<file path="config.mk">
export PLATFORM = ihp-sg13g2
export DESIGN_NAME = wishbone_timer
export DESIGN_NICKNAME = d
export VERILOG_FILES = /design/src/rtl/wishbone_timer.sv
export SDC_FILE = /design/constraint.sdc
export NUM_CORES = 1
export LEC_CHECK = 0
export BUFFER_PORTS_ARGS = -buffer_cell sg13g2_buf_2
export CAP_MARGIN = 20
export CORE_ASPECT_RATIO = 2
export CORE_MARGIN = 25
export CORE_UTILIZATION = 55
export CTS_BUF_LIST = sg13g2_buf_2 sg13g2_buf_4 sg13g2_buf_8
export CTS_CLUSTER_DIAMETER = 120
export CTS_CLUSTER_SIZE = 4
export DETAILED_ROUTE_END_ITERATION = 8
export PLACE_DENSITY = 0.78
export REMOVE_ABC_BUFFERS = 1
export SYNTH_ARGS = -nofsm -noshare
export SYNTH_HDL_FRONTEND = slang
export SYNTH_SLANG_ARGS = --single-unit
</file>
<file path="constraint.sdc">
create_clock -name sys_clk -period 1.89 [get_ports sys_clk]
set_input_delay 0.2835 -clock sys_clk [delete_from_list [all_inputs] [get_ports sys_clk]]
set_output_delay 0.2835 -clock sys_clk [all_outputs]
set_load 0.1 [all_outputs]
</file>
<file path="src/rtl/wishbone_timer.sv">
// wishbone_timer: 32-bit memory-mapped timer on one Wishbone crossbar slave port.
// Provides a prescaled up-counter, a compare match with a sticky status flag,
// one-shot or auto-reload operation, and an optional level interrupt.
//
// Build option: define WB_TIMER_IRQ_EN to make CTRL.IE writable/readable and to
// drive irq = MATCH & IE. Without it, CTRL.IE reads 0 and irq is tied low.
//
// Register map (word index adr[4:2]):
//   0 CTRL     bit0 EN, bit1 RELOAD, bit2 IE
//   1 PRESCALE PRESCALE_WIDTH bits, zero-extended on read
//   2 COUNT    32-bit up-counter
//   3 COMPARE  32-bit compare value
//   4 STATUS   bit0 MATCH, sticky, write 1 to clear
//   5..7       unmapped, answered with err
//
// Handshake: a transfer is requested when cyc & stb are high while the slave
// is idle. At the next clock edge exactly one of ack/err rises for a single
// cycle; writes take effect and read data is captured on that same edge. The
// master may drop cyc/stb after that sampling edge; a strobe still high during
// the response cycle is not sampled again, so at most one transfer completes
// every two cycles. A response already in flight completes even if cyc drops.

module wishbone_timer #(
  parameter int ADDR_WIDTH     = 32,
  parameter int DATA_WIDTH     = 32,
  parameter int TAG_WIDTH      = 3,
  parameter int PRESCALE_WIDTH = 16
) (
  input  logic                    sys_clk,
  input  logic                    sys_rst,
  input  logic                    cyc,
  input  logic                    stb,
  input  logic                    we,
  input  logic [TAG_WIDTH-1:0]    tag,
  input  logic [DATA_WIDTH/8-1:0] sel,
  input  logic [ADDR_WIDTH-1:0]   adr,
  input  logic [DATA_WIDTH-1:0]   mosi,
  output logic [DATA_WIDTH-1:0]   miso,
  output logic                    ack,
  output logic                    err,
  output logic                    irq,
  output logic                    dbg_state
);

  // Slave response state machine encoding; exported on dbg_state.
  typedef enum logic {
    S_IDLE = 1'b0,
    S_RESP = 1'b1
  } slave_state_t;

  localparam logic [2:0] IDX_CTRL     = 3'd0;
  localparam logic [2:0] IDX_PRESCALE = 3'd1;
  localparam logic [2:0] IDX_COUNT    = 3'd2;
  localparam logic [2:0] IDX_COMPARE  = 3'd3;
  localparam logic [2:0] IDX_STATUS   = 3'd4;

  slave_state_t state;

  // Bus decode
  logic [2:0] idx;
  logic       req;
  logic       mapped;
  logic       wr;
  logic       wr_ctrl;
  logic       wr_prescale;
  logic       wr_count;
  logic       wr_compare;
  logic       ctrl_wr_lane;
  logic       status_clr;

  // Programmer-visible state
  logic                      ctrl_en;
  logic                      ctrl_reload;
  logic                      ctrl_ie;
  logic [PRESCALE_WIDTH-1:0] prescale;
  logic [31:0]               count;
  logic [31:0]               compare;
  logic                      match;

  // Timer internals
  logic [PRESCALE_WIDTH-1:0] psc_cnt;
  logic                      tick;
  logic                      hit;
  logic [31:0]               prescale_ext;
  logic [31:0]               rdata;

  // Address bits below the word index and above the map, plus tag, carry no meaning here.
  logic unused_inputs;
  assign unused_inputs = ^{tag, adr[ADDR_WIDTH-1:5], adr[1:0]};

  // Replace the bytes of old_val selected by be with the matching bytes of new_val.
  function automatic logic [31:0] byte_merge(input logic [31:0] old_val,
                                             input logic [31:0] new_val,
                                             input logic [3:0]  be);
    logic [31:0] res;
    res = old_val;
    for (int b = 0; b < 4; b++) begin
      if (be[b]) res[8*b +: 8] = new_val[8*b +: 8];
    end
    return res;
  endfunction

  assign idx          = adr[4:2];
  assign mapped       = (idx <= IDX_STATUS);
  assign req          = (state == S_IDLE) && cyc && stb && !ack && !err;
  assign wr           = req && we && mapped;
  assign wr_ctrl      = wr && (idx == IDX_CTRL);
  assign wr_prescale  = wr && (idx == IDX_PRESCALE);
  assign wr_count     = wr && (idx == IDX_COUNT);
  assign wr_compare   = wr && (idx == IDX_COMPARE);
  assign ctrl_wr_lane = wr_ctrl && sel[0];
  assign status_clr   = wr && (idx == IDX_STATUS) && sel[0] && mosi[0];

  // A tick fires when the enabled prescaler has counted up to PRESCALE.
  assign tick = ctrl_en && (psc_cnt == prescale);
  assign hit  = tick && (count == compare);

  assign dbg_state = state;

  // Zero-extend PRESCALE to a bus word for readback and byte merging.
  always_comb begin
    prescale_ext = '0;
    prescale_ext[PRESCALE_WIDTH-1:0] = prescale;
  end

  // Read mux over the pre-edge register values.
  always_comb begin
    rdata = '0;
    case (idx)
      IDX_CTRL:     rdata = {29'd0, ctrl_ie, ctrl_reload, ctrl_en};
      IDX_PRESCALE: rdata = prescale_ext;
      IDX_COUNT:    rdata = count;
      IDX_COMPARE:  rdata = compare;
      IDX_STATUS:   rdata = {31'd0, match};
      default:      rdata = '0;
    endcase
  end

  // Slave FSM: accept a strobe in IDLE, answer with a one-cycle ack or err in RESP.
  always_ff @(posedge sys_clk) begin
    if (sys_rst) begin
      state <= S_IDLE;
      ack   <= 1'b0;
      err   <= 1'b0;
      miso  <= '0;
    end else begin
      case (state)
        S_IDLE: begin
          if (req) begin
            state <= S_RESP;
            ack   <= mapped;
            err   <= !mapped;
            miso  <= mapped ? rdata : '0;
          end else begin
            ack  <= 1'b0;
            err  <= 1'b0;
            miso <= '0;
          end
        end
        S_RESP: begin
          state <= S_IDLE;
          ack   <= 1'b0;
          err   <= 1'b0;
          miso  <= '0;
        end
        default: begin
          state <= S_IDLE;
          ack   <= 1'b0;
          err   <= 1'b0;
          miso  <= '0;
        end
      endcase
    end
  end

  // Prescaler: counts 0..PRESCALE while enabled, restarts on tick, disable or PRESCALE write.
  always_ff @(posedge sys_clk) begin
    if (sys_rst) begin
      psc_cnt <= '0;
    end else if (wr_prescale || !ctrl_en || tick) begin
      psc_cnt <= '0;
    end else begin
      psc_cnt <= psc_cnt + 1'b1;
    end
  end

  // PRESCALE and COMPARE registers: byte-lane writes from the bus only.
  always_ff @(posedge sys_clk) begin
    if (sys_rst) begin
      prescale <= '0;
      compare  <= 32'hFFFF_FFFF;
    end else begin
      if (wr_prescale) prescale <= PRESCALE_WIDTH'(byte_merge(prescale_ext, mosi, sel));
      if (wr_compare)  compare  <= byte_merge(compare, mosi, sel);
    end
  end

  // COUNT: bus write beats the tick; on a match it reloads to 0 or holds for one-shot.
  always_ff @(posedge sys_clk) begin
    if (sys_rst) begin
      count <= '0;
    end else if (wr_count) begin
      count <= byte_merge(count, mosi, sel);
    end else if (hit) begin
      if (ctrl_reload) count <= '0;
    end else if (tick) begin
      count <= count + 32'd1;
    end
  end

  // CTRL EN/RELOAD: bus write beats the one-shot self-disable on a match.
  always_ff @(posedge sys_clk) begin
    if (sys_rst) begin
      ctrl_en     <= 1'b0;
      ctrl_reload <= 1'b0;
    end else if (ctrl_wr_lane) begin
      ctrl_en     <= mosi[0];
      ctrl_reload <= mosi[1];
    end else if (hit && !ctrl_reload) begin
      ctrl_en <= 1'b0;
    end
  end

  // MATCH: set on a compare hit; a same-edge write-1 clear loses to the set.
  always_ff @(posedge sys_clk) begin
    if (sys_rst) begin
      match <= 1'b0;
    end else if (hit) begin
      match <= 1'b1;
    end else if (status_clr) begin
      match <= 1'b0;
    end
  end

`ifdef WB_TIMER_IRQ_EN
  logic match_next;
  logic ie_next;

  // Next-state view of MATCH and IE so irq rises on the same edge as MATCH.
  always_comb begin
    match_next = hit || (match && !status_clr);
    ie_next    = ctrl_wr_lane ? mosi[2] : ctrl_ie;
  end

  // CTRL.IE bit and the registered level interrupt.
  always_ff @(posedge sys_clk) begin
    if (sys_rst) begin
      ctrl_ie <= 1'b0;
      irq     <= 1'b0;
    end else begin
      ctrl_ie <= ie_next;
      irq     <= match_next && ie_next;
    end
  end
`else
  assign ctrl_ie = 1'b0;
  assign irq     = 1'b0;
`endif

endmodule

</file>
==> results.py, run 1 <==
metrics = {
    "hold_path": {
        "hold_depth": 3,
        "whs_endpoint": "count[22]",
        "worst_hold_startpoint": "mosi[22]",
        "min_path_type": "input pin to flip-flop",
    },
    "timing": {
        "fmax_mhz": 559,
        "setup_viol": 0,
        "drv_fanout": 1,
        "hold_violations": 0,
        "holdWs_ns": 0.171,
        "drv_slew": 0,
        "min_period_ns": 1.79,
        "setup_ws_ns": 0.103,
        "maxSlewHeadroom_pct": 84.0,
        "tightest_slew_ns": 0.401,
        "clock_skew_ns": 0.00969,
        "fin_crit_sh_pct": 94.6,
    },
    "floorplanning": {
        "die_area_sq_um": 45900,
        "io_pins": 112,
        "start_util_pct": 55.9,
        "die_y_um": 279,
        "taps": 0,
        "core-area_sq_um": 25800,
        "placementRows": 60,
        "die_w_um": 164,
    },
    "power_and_ir_drop": {
        "max-vdd-ir-drop_uv": 11900,
        "leakage_uw": 0.641,
        "powerDensity_nw_per_um2": 406,
    },
    "finish": {
        "layout.nets": 1197,
        "multi_input_area_sq_um": 6420,
        "syn_to_final_growth_pct": 17.8,
        "final_core_util_pct": 65.8,
        "regArea_sq_um": 6560,
        "fill_cells": 1317,
        "antenna_cells": 0,
        "drive_above_1_share_pct": 14.2,
    },
    "clock_network": {
        "tritoncts": "done",
        "clockBufferDepth": 3,
        "clkTransAtPathRegs_ns": 0.02,
        "numCtsBuffers": 49,
        "ctsHoldBuffers": 0,
        "htree_levels": 5,
        "cts_root_buffer": "buf_8",
        "clock_latency_ns": 0.30,
        "cts_sinks": 134,
    },
    "logic_synthesis": {
        "synth-seq-cells": 134,
        "synthDistinctLibCells": 41,
        "avgSynthCellArea_sq_um": 17.4,
        "synth_seq_area_share_pct": 45.5,
        "yosysWarnings": 1,
        "synthCells": 828,
        "syn-cell-area_sq_um": 14400,
    },
    "critical_path": {
        "r2r_slack_ns": 0.10,
        "worstPathArrival_ns": 1.96,
        "cp.required_ns": 2.06,
        "cp-end-kind": "flip-flop",
        "cp_cell_sequence": "xnor2_1 -> nand4_1 -> nor4_2 -> buf_1 -> and4_2 -> buf_2 -> buf_1 -> o21ai_1 -> nand2b_1 -> a21oi_2",
        "crit_fanout": 8,
        "r2r_start": "count[10]",
        "rr_endpoint": "count[6]",
        "start_kind": "flip-flop",
        "rr_worst_depth": 10,
        "slowest_stage": "dfrbpq_1",
        "cp_slowest_stage_delay_ns": 0.26,
        "crit_top_cell": "buf_1",
        "path_class": "flip-flop to flip-flop",
    },
    "route": {
        "num_vias": 6830,
        "drc": 0,
        "vias_per_cell": 6.07,
        "drt_iter0_drc": 687,
        "ant_nets": 0,
        "wirelength_mm": 30.4,
        "dr.pass1.iters": 5,
        "wire_per_inst_um": 27.0,
    },
    "placement": {
        "place_ws_ns": 0.0879,
        "hpwl_mm": 24.2,
        "io_buffer_count": 78,
        "place.gp.congestion": 0.522,
    },
    "run_status": {
        "violations": "fanout limit",
        "status": "finished with violations",
    },
    "grt": {
        "grt_max_degree": 17,
        "overflow": 0,
        "globalRouteTotalUtil_pct": 9.13,
        "grt_antenna_before_repair": 0,
        "grt_pass1_vias": 6519,
        "grt_pass1_wl_mm": 46.4,
    },
    "flow_run": {
        "timing.max_cap.violations": 0,
    },
}
## layer usage
layer	track usage [%]	share of wire [%]	routed length [um]
Metal2	25.5	54	16400
Metal3	11.3	36	10800
Metal4	1.39	10	3140
Metal5	0	0.020	6
## how the worst max path moves through the flow
stage / from / to / slack (ns) / depth (start not counted)
floorplan: adr[3] / count[4] / -0.75 / 6
detailed placement: count[10] / count[19] / 0.09 / 9
global placement: compare[16] / count[19] / 0.11 / 11
CTS: count[10] / count[19] / 0.07 / 9
global route: prescale[5] / count[19] / -0.004 / 9
finish: count[10] / count[6] / 0.10 / 10
## power breakdown
part	internal, uW	total, uW	switching [uW]
registers	3770	3770	6.05
logic	83.2	257	174
clock network	1900	2870	964
total	5750	6900	1140
## final cells by class
| cell class | instances | share of cell area [%] |
|---|---|---|
| multi-input cells | 574 | 37.8 |
| flip-flops and latches | 134 | 38.7 |
| repair buffers | 201 | 9.93 |
| tie cells | 135 | 5.77 |
| inverters | 26 | 0.833 |
| clock inverters | 6 | 0.192 |
| clock buffers | 49 | 6.81 |
## registers in the layout (all words and copies together) (netlist names)
name / count
miso: 32
match: 1
ctrl_reload: 1
dbg_state: 1
psc_cnt: 16
ack: 1
count: 32
prescale: 16
ctrl_en: 1
compare: 32
err: 1
## synthesized netlist by cell type, drive strengths merged
cell | count | area (sq um)
mux4 | 1 | 38.1
tiehi | 1 | 7.26
o21ai | 44 | 399
a221oi | 16 | 232
nand4 | 24 | 261
nor4 | 12 | 163
mux2 | 62 | 1120
nand2 | 38 | 279
dfrbpq | 134 | 6560
nand3b | 8 | 102
nand2b | 12 | 109
a21oi | 31 | 287
inv | 26 | 142
nor2 | 70 | 515
or4 | 4 | 58.1
and4 | 4 | 61.7
dlygate4sd2 | 1 | 14.5
and3 | 11 | 140
buf | 91 | 1260
nor2b | 23 | 212
xor2 | 24 | 348
a22oi | 38 | 412
nor3 | 30 | 294
and2 | 16 | 145
a21o | 10 | 127
xnor2 | 44 | 639
or2 | 37 | 337
nand3 | 15 | 136
tielo | 1 | 7.26
## placed cells by master, fill, tap and decap left out, types with 36 or more instances in the layout
master    netlist  final
dfrbpq_1      134    134
tiehi           1    134
buf_1          33    104
buf_2          18     91
nor2_1         68     68
mux2_1         62     62
buf_8          27     51
o21ai_1        44     44
xnor2_1        44     44
a22oi_1        38     38
nand2_1        37     37
or2_1          36     36
## cells by family after synthesis
logic type | Yosys count | share of synthesized area, %
other | 2 | 0.101
flip-flops | 134 | 45.5
multiplexers | 63 | 8.07
XOR/XNOR | 68 | 6.85
AND/OR/NAND/NOR | 304 | 19.5
buffers and inverters | 118 | 9.82
AO/OA/AOI/OAI | 139 | 10.1
## metrics by stage
stage	TNS (ns)	std cells	cell area [sq um]	power, uW
floorplan	-19.91	869	14100	3930
global placement	0	1065	15700	4050
detailed placement	0	1065	15700	4050
CTS	0	1120	16900	6900
global route	-0.00371	1125	17000	7070
finish	0	1125	17000	6900
## worst max-delay path, delay by kind of cell, from the launching register on
kind	cells	cell delay (ns)
buf+inv	3	0.39
compound gates	2	0.13
xor+xnor	1	0.20
flops	1	0.26
simple gates	4	0.70
## repair_timing
item | 4_1_cts | 5_1_grt
resized for setup | 0 | 2
endpoints found under the setup margin | 0 | 12
setup buffers | 0 | 5
Note: power is estimated with default switching activity, not from simulation.
==> run 2: changes to the inputs <==
--- a/config.mk
+++ b/config.mk
@@ -5,6 +5,7 @@
 export SDC_FILE = /design/constraint.sdc
 export NUM_CORES = 1
 export LEC_CHECK = 0
+export ABC_AREA = 1
 export BUFFER_PORTS_ARGS = -buffer_cell sg13g2_buf_2
 export CAP_MARGIN = 20
 export CORE_ASPECT_RATIO = 2
@@ -14,7 +15,7 @@
 export CTS_CLUSTER_DIAMETER = 120
 export CTS_CLUSTER_SIZE = 4
 export DETAILED_ROUTE_END_ITERATION = 8
-export PLACE_DENSITY = 0.78
+export PLACE_DENSITY = 0.79
 export REMOVE_ABC_BUFFERS = 1
 export SYNTH_ARGS = -nofsm -noshare
 export SYNTH_HDL_FRONTEND = slang
==> run 2 against run 1 <==
Against the previous run:
- the flow finishes with violations (fanout limit, setup timing)
- via count grew 5.4%
- utilization is 5.5 points higher
- die area shrank 7.8%
- global-route usage increased by 0.66 points
- combinational power down 7%
- critical path depth up 6
- sequential cell count stayed put
- non-clock buffer count increased by 14
- cell count grew 8.1%
- sequential power is essentially flat
- synthesized cell count up 4.6%
- first-iteration DRC count is 1.6% lower
==> results.py, run 2 <==
metrics = {
    "run_status": {
        "status": "finished with violations",
        "violations": "fanout limit, setup timing",
    },
    "power_and_ir_drop": {
        "p_int_uw": 5740,
        "p_total_uw": 6870,
        "seq_power_share_pct": 55.0,
        "power_frac_clock_pct": 41.5,
        "p_comb_share_pct": 3.5,
        "leakage_uw": 0.509,
        "powerDensity_nw_per_um2": 414,
        "max-vdd-ir-drop_uv": 4970,
        "p_sw_share_pct": 16.4,
        "switchingPower_uw": 1130,
    },
    "critical_path": {
        "rr_endpoint": "count[29]",
        "cp.required_ns": 2.07,
        "rr_worst_depth": 16,
        "crit_top_cell": "nor3_2",
        "cp_slowest_stage_delay_ns": 0.18,
        "slowest_stage": "dfrbpq_1",
        "worstPathArrival_ns": 2.15,
        "path_class": "flip-flop to flip-flop",
        "start_kind": "flip-flop",
        "cp-end-kind": "flip-flop",
        "crit_fanout": 5,
        "r2r_slack_ns": -0.08,
        "r2r_start": "count[1]",
        "cp_cell_sequence": "nand2_2 -> nor3_2 -> nand4_1 -> buf_2 -> nor3_2 -> nand4_1 -> nor3_2 -> nand4_1 -> nor3_2 -> nand3_1 -> buf_4 -> nor3_2 -> nand2_2 -> nand2_2 -> nand3_1 -> a21oi_2",
    },
    "grt": {
        "grt_pass1_vias": 6824,
        "grt_antenna_before_repair": 0,
        "grt_pass1_wl_mm": 46.9,
        "overflow": 0,
        "grt_max_degree": 17,
        "globalRouteTotalUtil_pct": 9.79,
    },
    "floorplanning": {
        "io_pins": 112,
        "placementRows": 57,
        "start_util_pct": 55.6,
        "core-area_sq_um": 23300,
        "taps": 0,
        "die_y_um": 267,
        "die_w_um": 158,
        "die_area_sq_um": 42300,
    },
    "timing": {
        "tns_ns": -0.276,
        "drv_fanout": 1,
        "setup_viol": 6,
        "fmax_mhz": 507,
        "fin_crit_sh_pct": 104,
        "hold_violations": 0,
        "min_period_ns": 1.97,
        "clock_skew_ns": 0.0105,
        "drv_slew": 0,
        "maxSlewHeadroom_pct": 86.8,
        "tightest_slew_ns": 0.330,
        "rsz0062_at_grt": "true",
        "setup_ws_ns": -0.0842,
    },
    "logic_synthesis": {
        "yosysWarnings": 1,
        "synth-seq-cells": 134,
        "netlist_top_cells_area": "dfrbpq_1, a21oi_1, o21ai_1",
        "yosysTopAreaCell": "dfrbpq_1",
        "synth_seq_area_share_pct": 50.7,
        "synthCells": 866,
        "synth_flop_cell": "dfrbpq_1",
        "syn-cell-area_sq_um": 12900,
        "synthDistinctLibCells": 33,
        "synth_top_area_share_pct": 50.7,
        "yosysMostFrequentCell": "dfrbpq_1",
        "ys_top_cells_by_count": "dfrbpq_1, inv_1, a21oi_1",
        "avgSynthCellArea_sq_um": 15.0,
    },
    "route": {
        "dr.pass1.iters": 5,
        "routed-wl-metal4_mm": 3.72,
        "ant_nets": 0,
        "metal2_length_mm": 16.4,
        "num_vias": 7199,
        "wl_metal3_mm": 10.7,
        "wire_per_inst_um": 25.3,
        "wirelength_mm": 30.8,
        "drc": 0,
        "drt_iter0_drc": 676,
        "vias_per_cell": 5.92,
    },
    "finish": {
        "syn_to_final_growth_pct": 28.1,
        "layout_common_cells": "tiehi, dfrbpq_1, inv_1, buf_1, a21oi_1",
        "drive_above_1_share_pct": 15.6,
        "stdcell_area_sq_um": 16600,
        "antenna_cells": 0,
        "reg_top3": "compare: 32 flops, count: 32 flops, miso: 32 flops",
        "final_common_cell": "tiehi",
        "layout.nets": 1288,
        "final_core_util_pct": 71.3,
    },
    "clock_network": {
        "cts_root_buffer": "buf_8",
        "clkTransAtPathRegs_ns": 0.03,
        "clock_latency_ns": 0.31,
        "ctsHoldBuffers": 0,
        "clockBufferDepth": 3,
        "htree_levels": 5,
        "cts_sinks": 134,
        "tritoncts": "done",
        "numCtsBuffers": 49,
    },
    "flow_run": {
        "timing.max_cap.violations": 0,
    },
    "placement": {
        "place_area_sq_um": 15200,
        "io_buffer_count": 78,
        "place_ws_ns": -0.0948,
        "hpwl_mm": 24.5,
        "place.gp.congestion": 0.503,
    },
    "hold_path": {
        "min_path_type": "input pin to flip-flop",
        "hold_depth": 3,
        "whs_endpoint": "prescale[15]",
        "worst_hold_startpoint": "mosi[15]",
    },
}
[run 2: cell types whose count changed after synthesis, moves of 15 or more]
cell	delta
a21oi_1	+77
a22oi_1	+15
buf_8	-23
inv_1	+95
mux2_1	-62
nand2_1	+33
o21ai_1	+55
or2_1	-35
xnor2_1	-28
[run 2: worst max-delay path by stage]
stage                     cells after the start         to  slack [ns]      from
after global placement                       16  count[29]        0.02  count[1]
after detailed placement                     16  count[29]       -0.09  count[1]
final                                        16  count[29]       -0.08  count[1]
after floorplan                               9  count[10]       -0.91    adr[3]
after global routing                         16  count[29]       -0.25  count[0]
after CTS                                    16  count[31]       -0.10  count[1]
[run 2: cell families after synthesis]
| group | after synthesis | synth area share, % |
|---|---|---|
| AOI/OAI and AO/OA | 271 | 20.2 |
| xor gates and xnor gates | 33 | 3.70 |
| buffers and inverters | 175 | 8.84 |
| DFF | 134 | 50.7 |
| other | 2 | 0.112 |
| and+or+nand+nor | 251 | 16.4 |
[run 2: per-stage QoR]
step / cells / hold slack [ns]
after floorplan: 946 / 0.259
after global placement: 1156 / 0.271
after detailed placement: 1156 / 0.283
after CTS: 1214 / 0.158
after global routing: 1216 / 0.150
final: 1216 / 0.171
[run 2: repair_timing]
action | 4_1_cts | 5_1_grt
pin swaps | 3 | 14
gates resized for setup | 2 | 34
setup endpoints to repair | 11 | 35
setup buffers | 3 | 6
[run 2: layout make-up]
cell class / count / area (sq um)
clock buffers: 49 / 1160
clock inverters: 6 / 32.7
inverters: 122 / 679
multi-input cells: 555 / 5330
tie cells: 135 / 980
repair buffers: 215 / 1840
flip-flops and latches: 134 / 6570
fillers: 1147 / 6680
[run 2: power by group through the flow]
stage / Clock [uW] / Sequential [uW] / Combinational (uW)
after global placement: 0 / 3810 / 226
after detailed placement: 0 / 3810 / 228
final: 2850 / 3780 / 240
after CTS: 2850 / 3780 / 230
after floorplan: 0 / 3830 / 98.2
after global routing: 3000 / 3780 / 264
[run 2: metal layers]
layer	share of wire, %	up-vias	track usage [%]
Metal1	-	3608	-
Metal4	12	9	1.24
Metal2	53	3139	28.3
Metal5	0.058	-	0
Metal3	35	443	11.8
[run 2: worst max-delay path, delay by kind of cell (launching register included)]
family	cells	cell delay, ns
AO/OA/AOI/OAI	1	0.07
buffers and inverters	2	0.22
flip-flops	1	0.18
AND/OR/NAND/NOR	13	1.36
==> run 3: changes to the inputs <==
--- a/config.mk
+++ b/config.mk
@@ -8,14 +8,13 @@
 export ABC_AREA = 1
 export BUFFER_PORTS_ARGS = -buffer_cell sg13g2_buf_2
 export CAP_MARGIN = 20
-export CORE_ASPECT_RATIO = 2
 export CORE_MARGIN = 25
 export CORE_UTILIZATION = 55
 export CTS_BUF_LIST = sg13g2_buf_2 sg13g2_buf_4 sg13g2_buf_8
 export CTS_CLUSTER_DIAMETER = 120
 export CTS_CLUSTER_SIZE = 4
 export DETAILED_ROUTE_END_ITERATION = 8
-export PLACE_DENSITY = 0.79
+export PLACE_DENSITY_LB_ADDON = 0.08
 export REMOVE_ABC_BUFFERS = 1
 export SYNTH_ARGS = -nofsm -noshare
 export SYNTH_HDL_FRONTEND = slang
==> run 3 against run 2 <==
Against the previous run:
- the run still ends with fanout limit, setup timing unresolved
- clock skew rose by 0.0024 ns
- cell area rose by 0.72%
- sequential cell count did not move
- global-route usage fell by 0.15 points
- sequential share of layout area fell by 0.27 points
- sequential power barely moved
- hold slack improved by 0.00067 ns
- first-iteration DRC count fell by 33%
- critical path type unchanged
==> results.py, run 3 (synthesized netlist as in run 2, its figures left out) <==
metrics = {
    "grt": {
        "overflow": 0,
        "globalRouteTotalUtil_pct": 9.65,
        "grt_max_degree": 17,
        "grt_antenna_before_repair": 0,
        "grt_pass1_vias": 6929,
        "grt_pass1_wl_mm": 46.2,
    },
    "floorplanning": {
        "die_y_um": 203,
        "placementRows": 40,
        "start_util_pct": 56.1,
        "core-area_sq_um": 23100,
        "die_area_sq_um": 41400,
        "die_w_um": 203,
        "taps": 0,
        "io_pins": 112,
    },
    "finish": {
        "drive_above_1_share_pct": 16.0,
        "antenna_cells": 0,
        "fill_cells": 1163,
        "regArea_sq_um": 6570,
        "syn_to_final_growth_pct": 29.0,
        "layout_common_cells": "tiehi, dfrbpq_1, inv_1, buf_1, a21oi_1",
        "multi_input_area_sq_um": 5330,
        "layout.nets": 1295,
        "reg_top3": "compare: 32 flops, count: 32 flops, miso: 32 flops",
        "final_common_cell": "tiehi",
    },
    "critical_path": {
        "cp_slowest_stage_delay_ns": 0.19,
        "crit_top_cell": "nor3_2",
        "crit_start": "count[1]",
        "cp.required_ns": 2.07,
        "r2r_slack_ns": -0.12,
        "critPathTopFamily": "simple AND/OR/NAND/NOR gates",
        "start_kind": "flip-flop",
        "r2r_start": "count[1]",
        "worstPathArrival_ns": 2.18,
        "crit_fanout": 4,
        "cp_cell_sequence": "nand2_2 -> nor3_2 -> nand4_1 -> nor3_2 -> nand4_1 -> nor3_2 -> nand4_1 -> nor3_2 -> nand3_1 -> buf_4 -> buf_1 -> nor3_2 -> nand2_1 -> nand2_1 -> nand3_1 -> a21oi_1",
        "worst-path-buf-inv": 2,
        "cp-end-kind": "flip-flop",
        "slowest_stage": "dfrbpq_2",
        "path_class": "flip-flop to flip-flop",
    },
    "clock_network": {
        "numCtsBuffers": 49,
        "clkTransAtPathRegs_ns": 0.02,
        "tritoncts": "done",
        "clockBufferDepth": 3,
        "clock_latency_ns": 0.31,
        "cts_sinks": 134,
        "cts_root_buffer": "buf_8",
        "htree_levels": 5,
    },
    "power_and_ir_drop": {
        "max-vdd-ir-drop_uv": 9000,
        "leakage_uw": 0.480,
        "switchingPower_uw": 1110,
        "powerDensity_nw_per_um2": 410,
        "p_comb_share_pct": 3.5,
        "power_frac_clock_pct": 41.4,
        "p_sw_share_pct": 16.2,
        "p_int_uw": 5740,
        "p_total_uw": 6850,
        "seq_power_share_pct": 55.2,
    },
    "placement": {
        "io_buffer_count": 78,
        "hpwl_mm": 23.5,
        "place.gp.congestion": 0.527,
    },
    "timing": {
        "clock_skew_ns": 0.0129,
        "setup_viol": 8,
        "fmax_mhz": 499,
        "hold_violations": 0,
        "setup_ws_ns": -0.116,
        "drv_fanout": 1,
        "maxSlewHeadroom_pct": 87.2,
        "min_period_ns": 2.01,
        "drv_slew": 0,
        "tightest_slew_ns": 0.320,
        "fin_crit_sh_pct": 106,
        "rsz0062_at_grt": "true",
        "tns_ns": -0.614,
    },
    "route": {
        "vias_per_cell": 5.62,
        "drc": 0,
        "wire_per_inst_um": 24.6,
        "wirelength_mm": 30.1,
        "drt_iter0_drc": 456,
        "dr.pass1.iters": 5,
        "ant_nets": 0,
        "num_vias": 6877,
    },
    "flow_run": {
        "timing.max_cap.violations": 0,
    },
    "hold_path": {
        "worst_hold_startpoint": "mosi[9]",
        "min_path_type": "input pin to flip-flop",
    },
    "run_status": {
        "violations": "fanout limit, setup timing",
        "status": "finished with violations",
    },
}
## run 3: what timing repair did
| item | CTS | global route |
|---|---|---|
| endpoints found under the setup margin | 12 | 35 |
| pin swaps | 4 | 12 |
| setup buffers | 19 | 8 |
| hold buffers | 0 | 0 |
| gates cloned | 0 | 0 |
| resized for setup | 6 | 34 |
## run 3: path summary, 6_finish.rpt
kind,endpoint,cells past startpoint
max,count[31],16
min,prescale[9],3
max reg2reg,count[31],16
min reg2reg,psc_cnt[15],1
## run 3: cell type report
type	count	share of cell area, %
clock buffers	49	6.92
clock inverters	6	0.195
inverters	122	4.03
multi-input cells	555	31.9
flip-flops and latches	134	39.3
tie cells	135	5.86
repair buffers	222	11.8
## run 3: routing by layer
metal	routed length (um)	vias up	global-route usage, %
Metal3	14200	204	16.7
Metal4	1290	5	0.243
Metal5	34	-	0
Metal1	-	3616	-
Metal2	14600	3052	22.3
## run 3: worst min-delay path, stage by stage
cell and delay [ns]:
buf_2 0.07, inv_1 0.03, a21oi_1 0.05
## run 3: per-stage QoR
| step | utilization, % | setup WS (ns) | instance area [sq um] | hold WS [ns] | instances |
|---|---|---|---|---|---|
| after floorplan | - | -0.912 | 13400 | 0.259 | 946 |
| after global placement | 65.9 | 0.0278 | 15200 | 0.276 | 1152 |
| after detailed placement | 65.9 | -0.109 | 15200 | 0.283 | 1152 |
| after CTS | 71.8 | -0.104 | 16600 | 0.159 | 1226 |
| after global routing | 72.4 | -0.256 | 16700 | 0.154 | 1223 |
| final | 72.4 | -0.116 | 16700 | 0.172 | 1223 |
## run 3: power groups by stage
| stage | combinational [uW] | clock, uW | sequential, uW |
|---|---|---|---|
| after floorplan | 98.2 | 0 | 3830 |
| after global placement | 228 | 0 | 3810 |
| after detailed placement | 230 | 0 | 3810 |
| after CTS | 232 | 2850 | 3780 |
| after global routing | 266 | 2980 | 3780 |
| final | 239 | 2830 | 3780 |
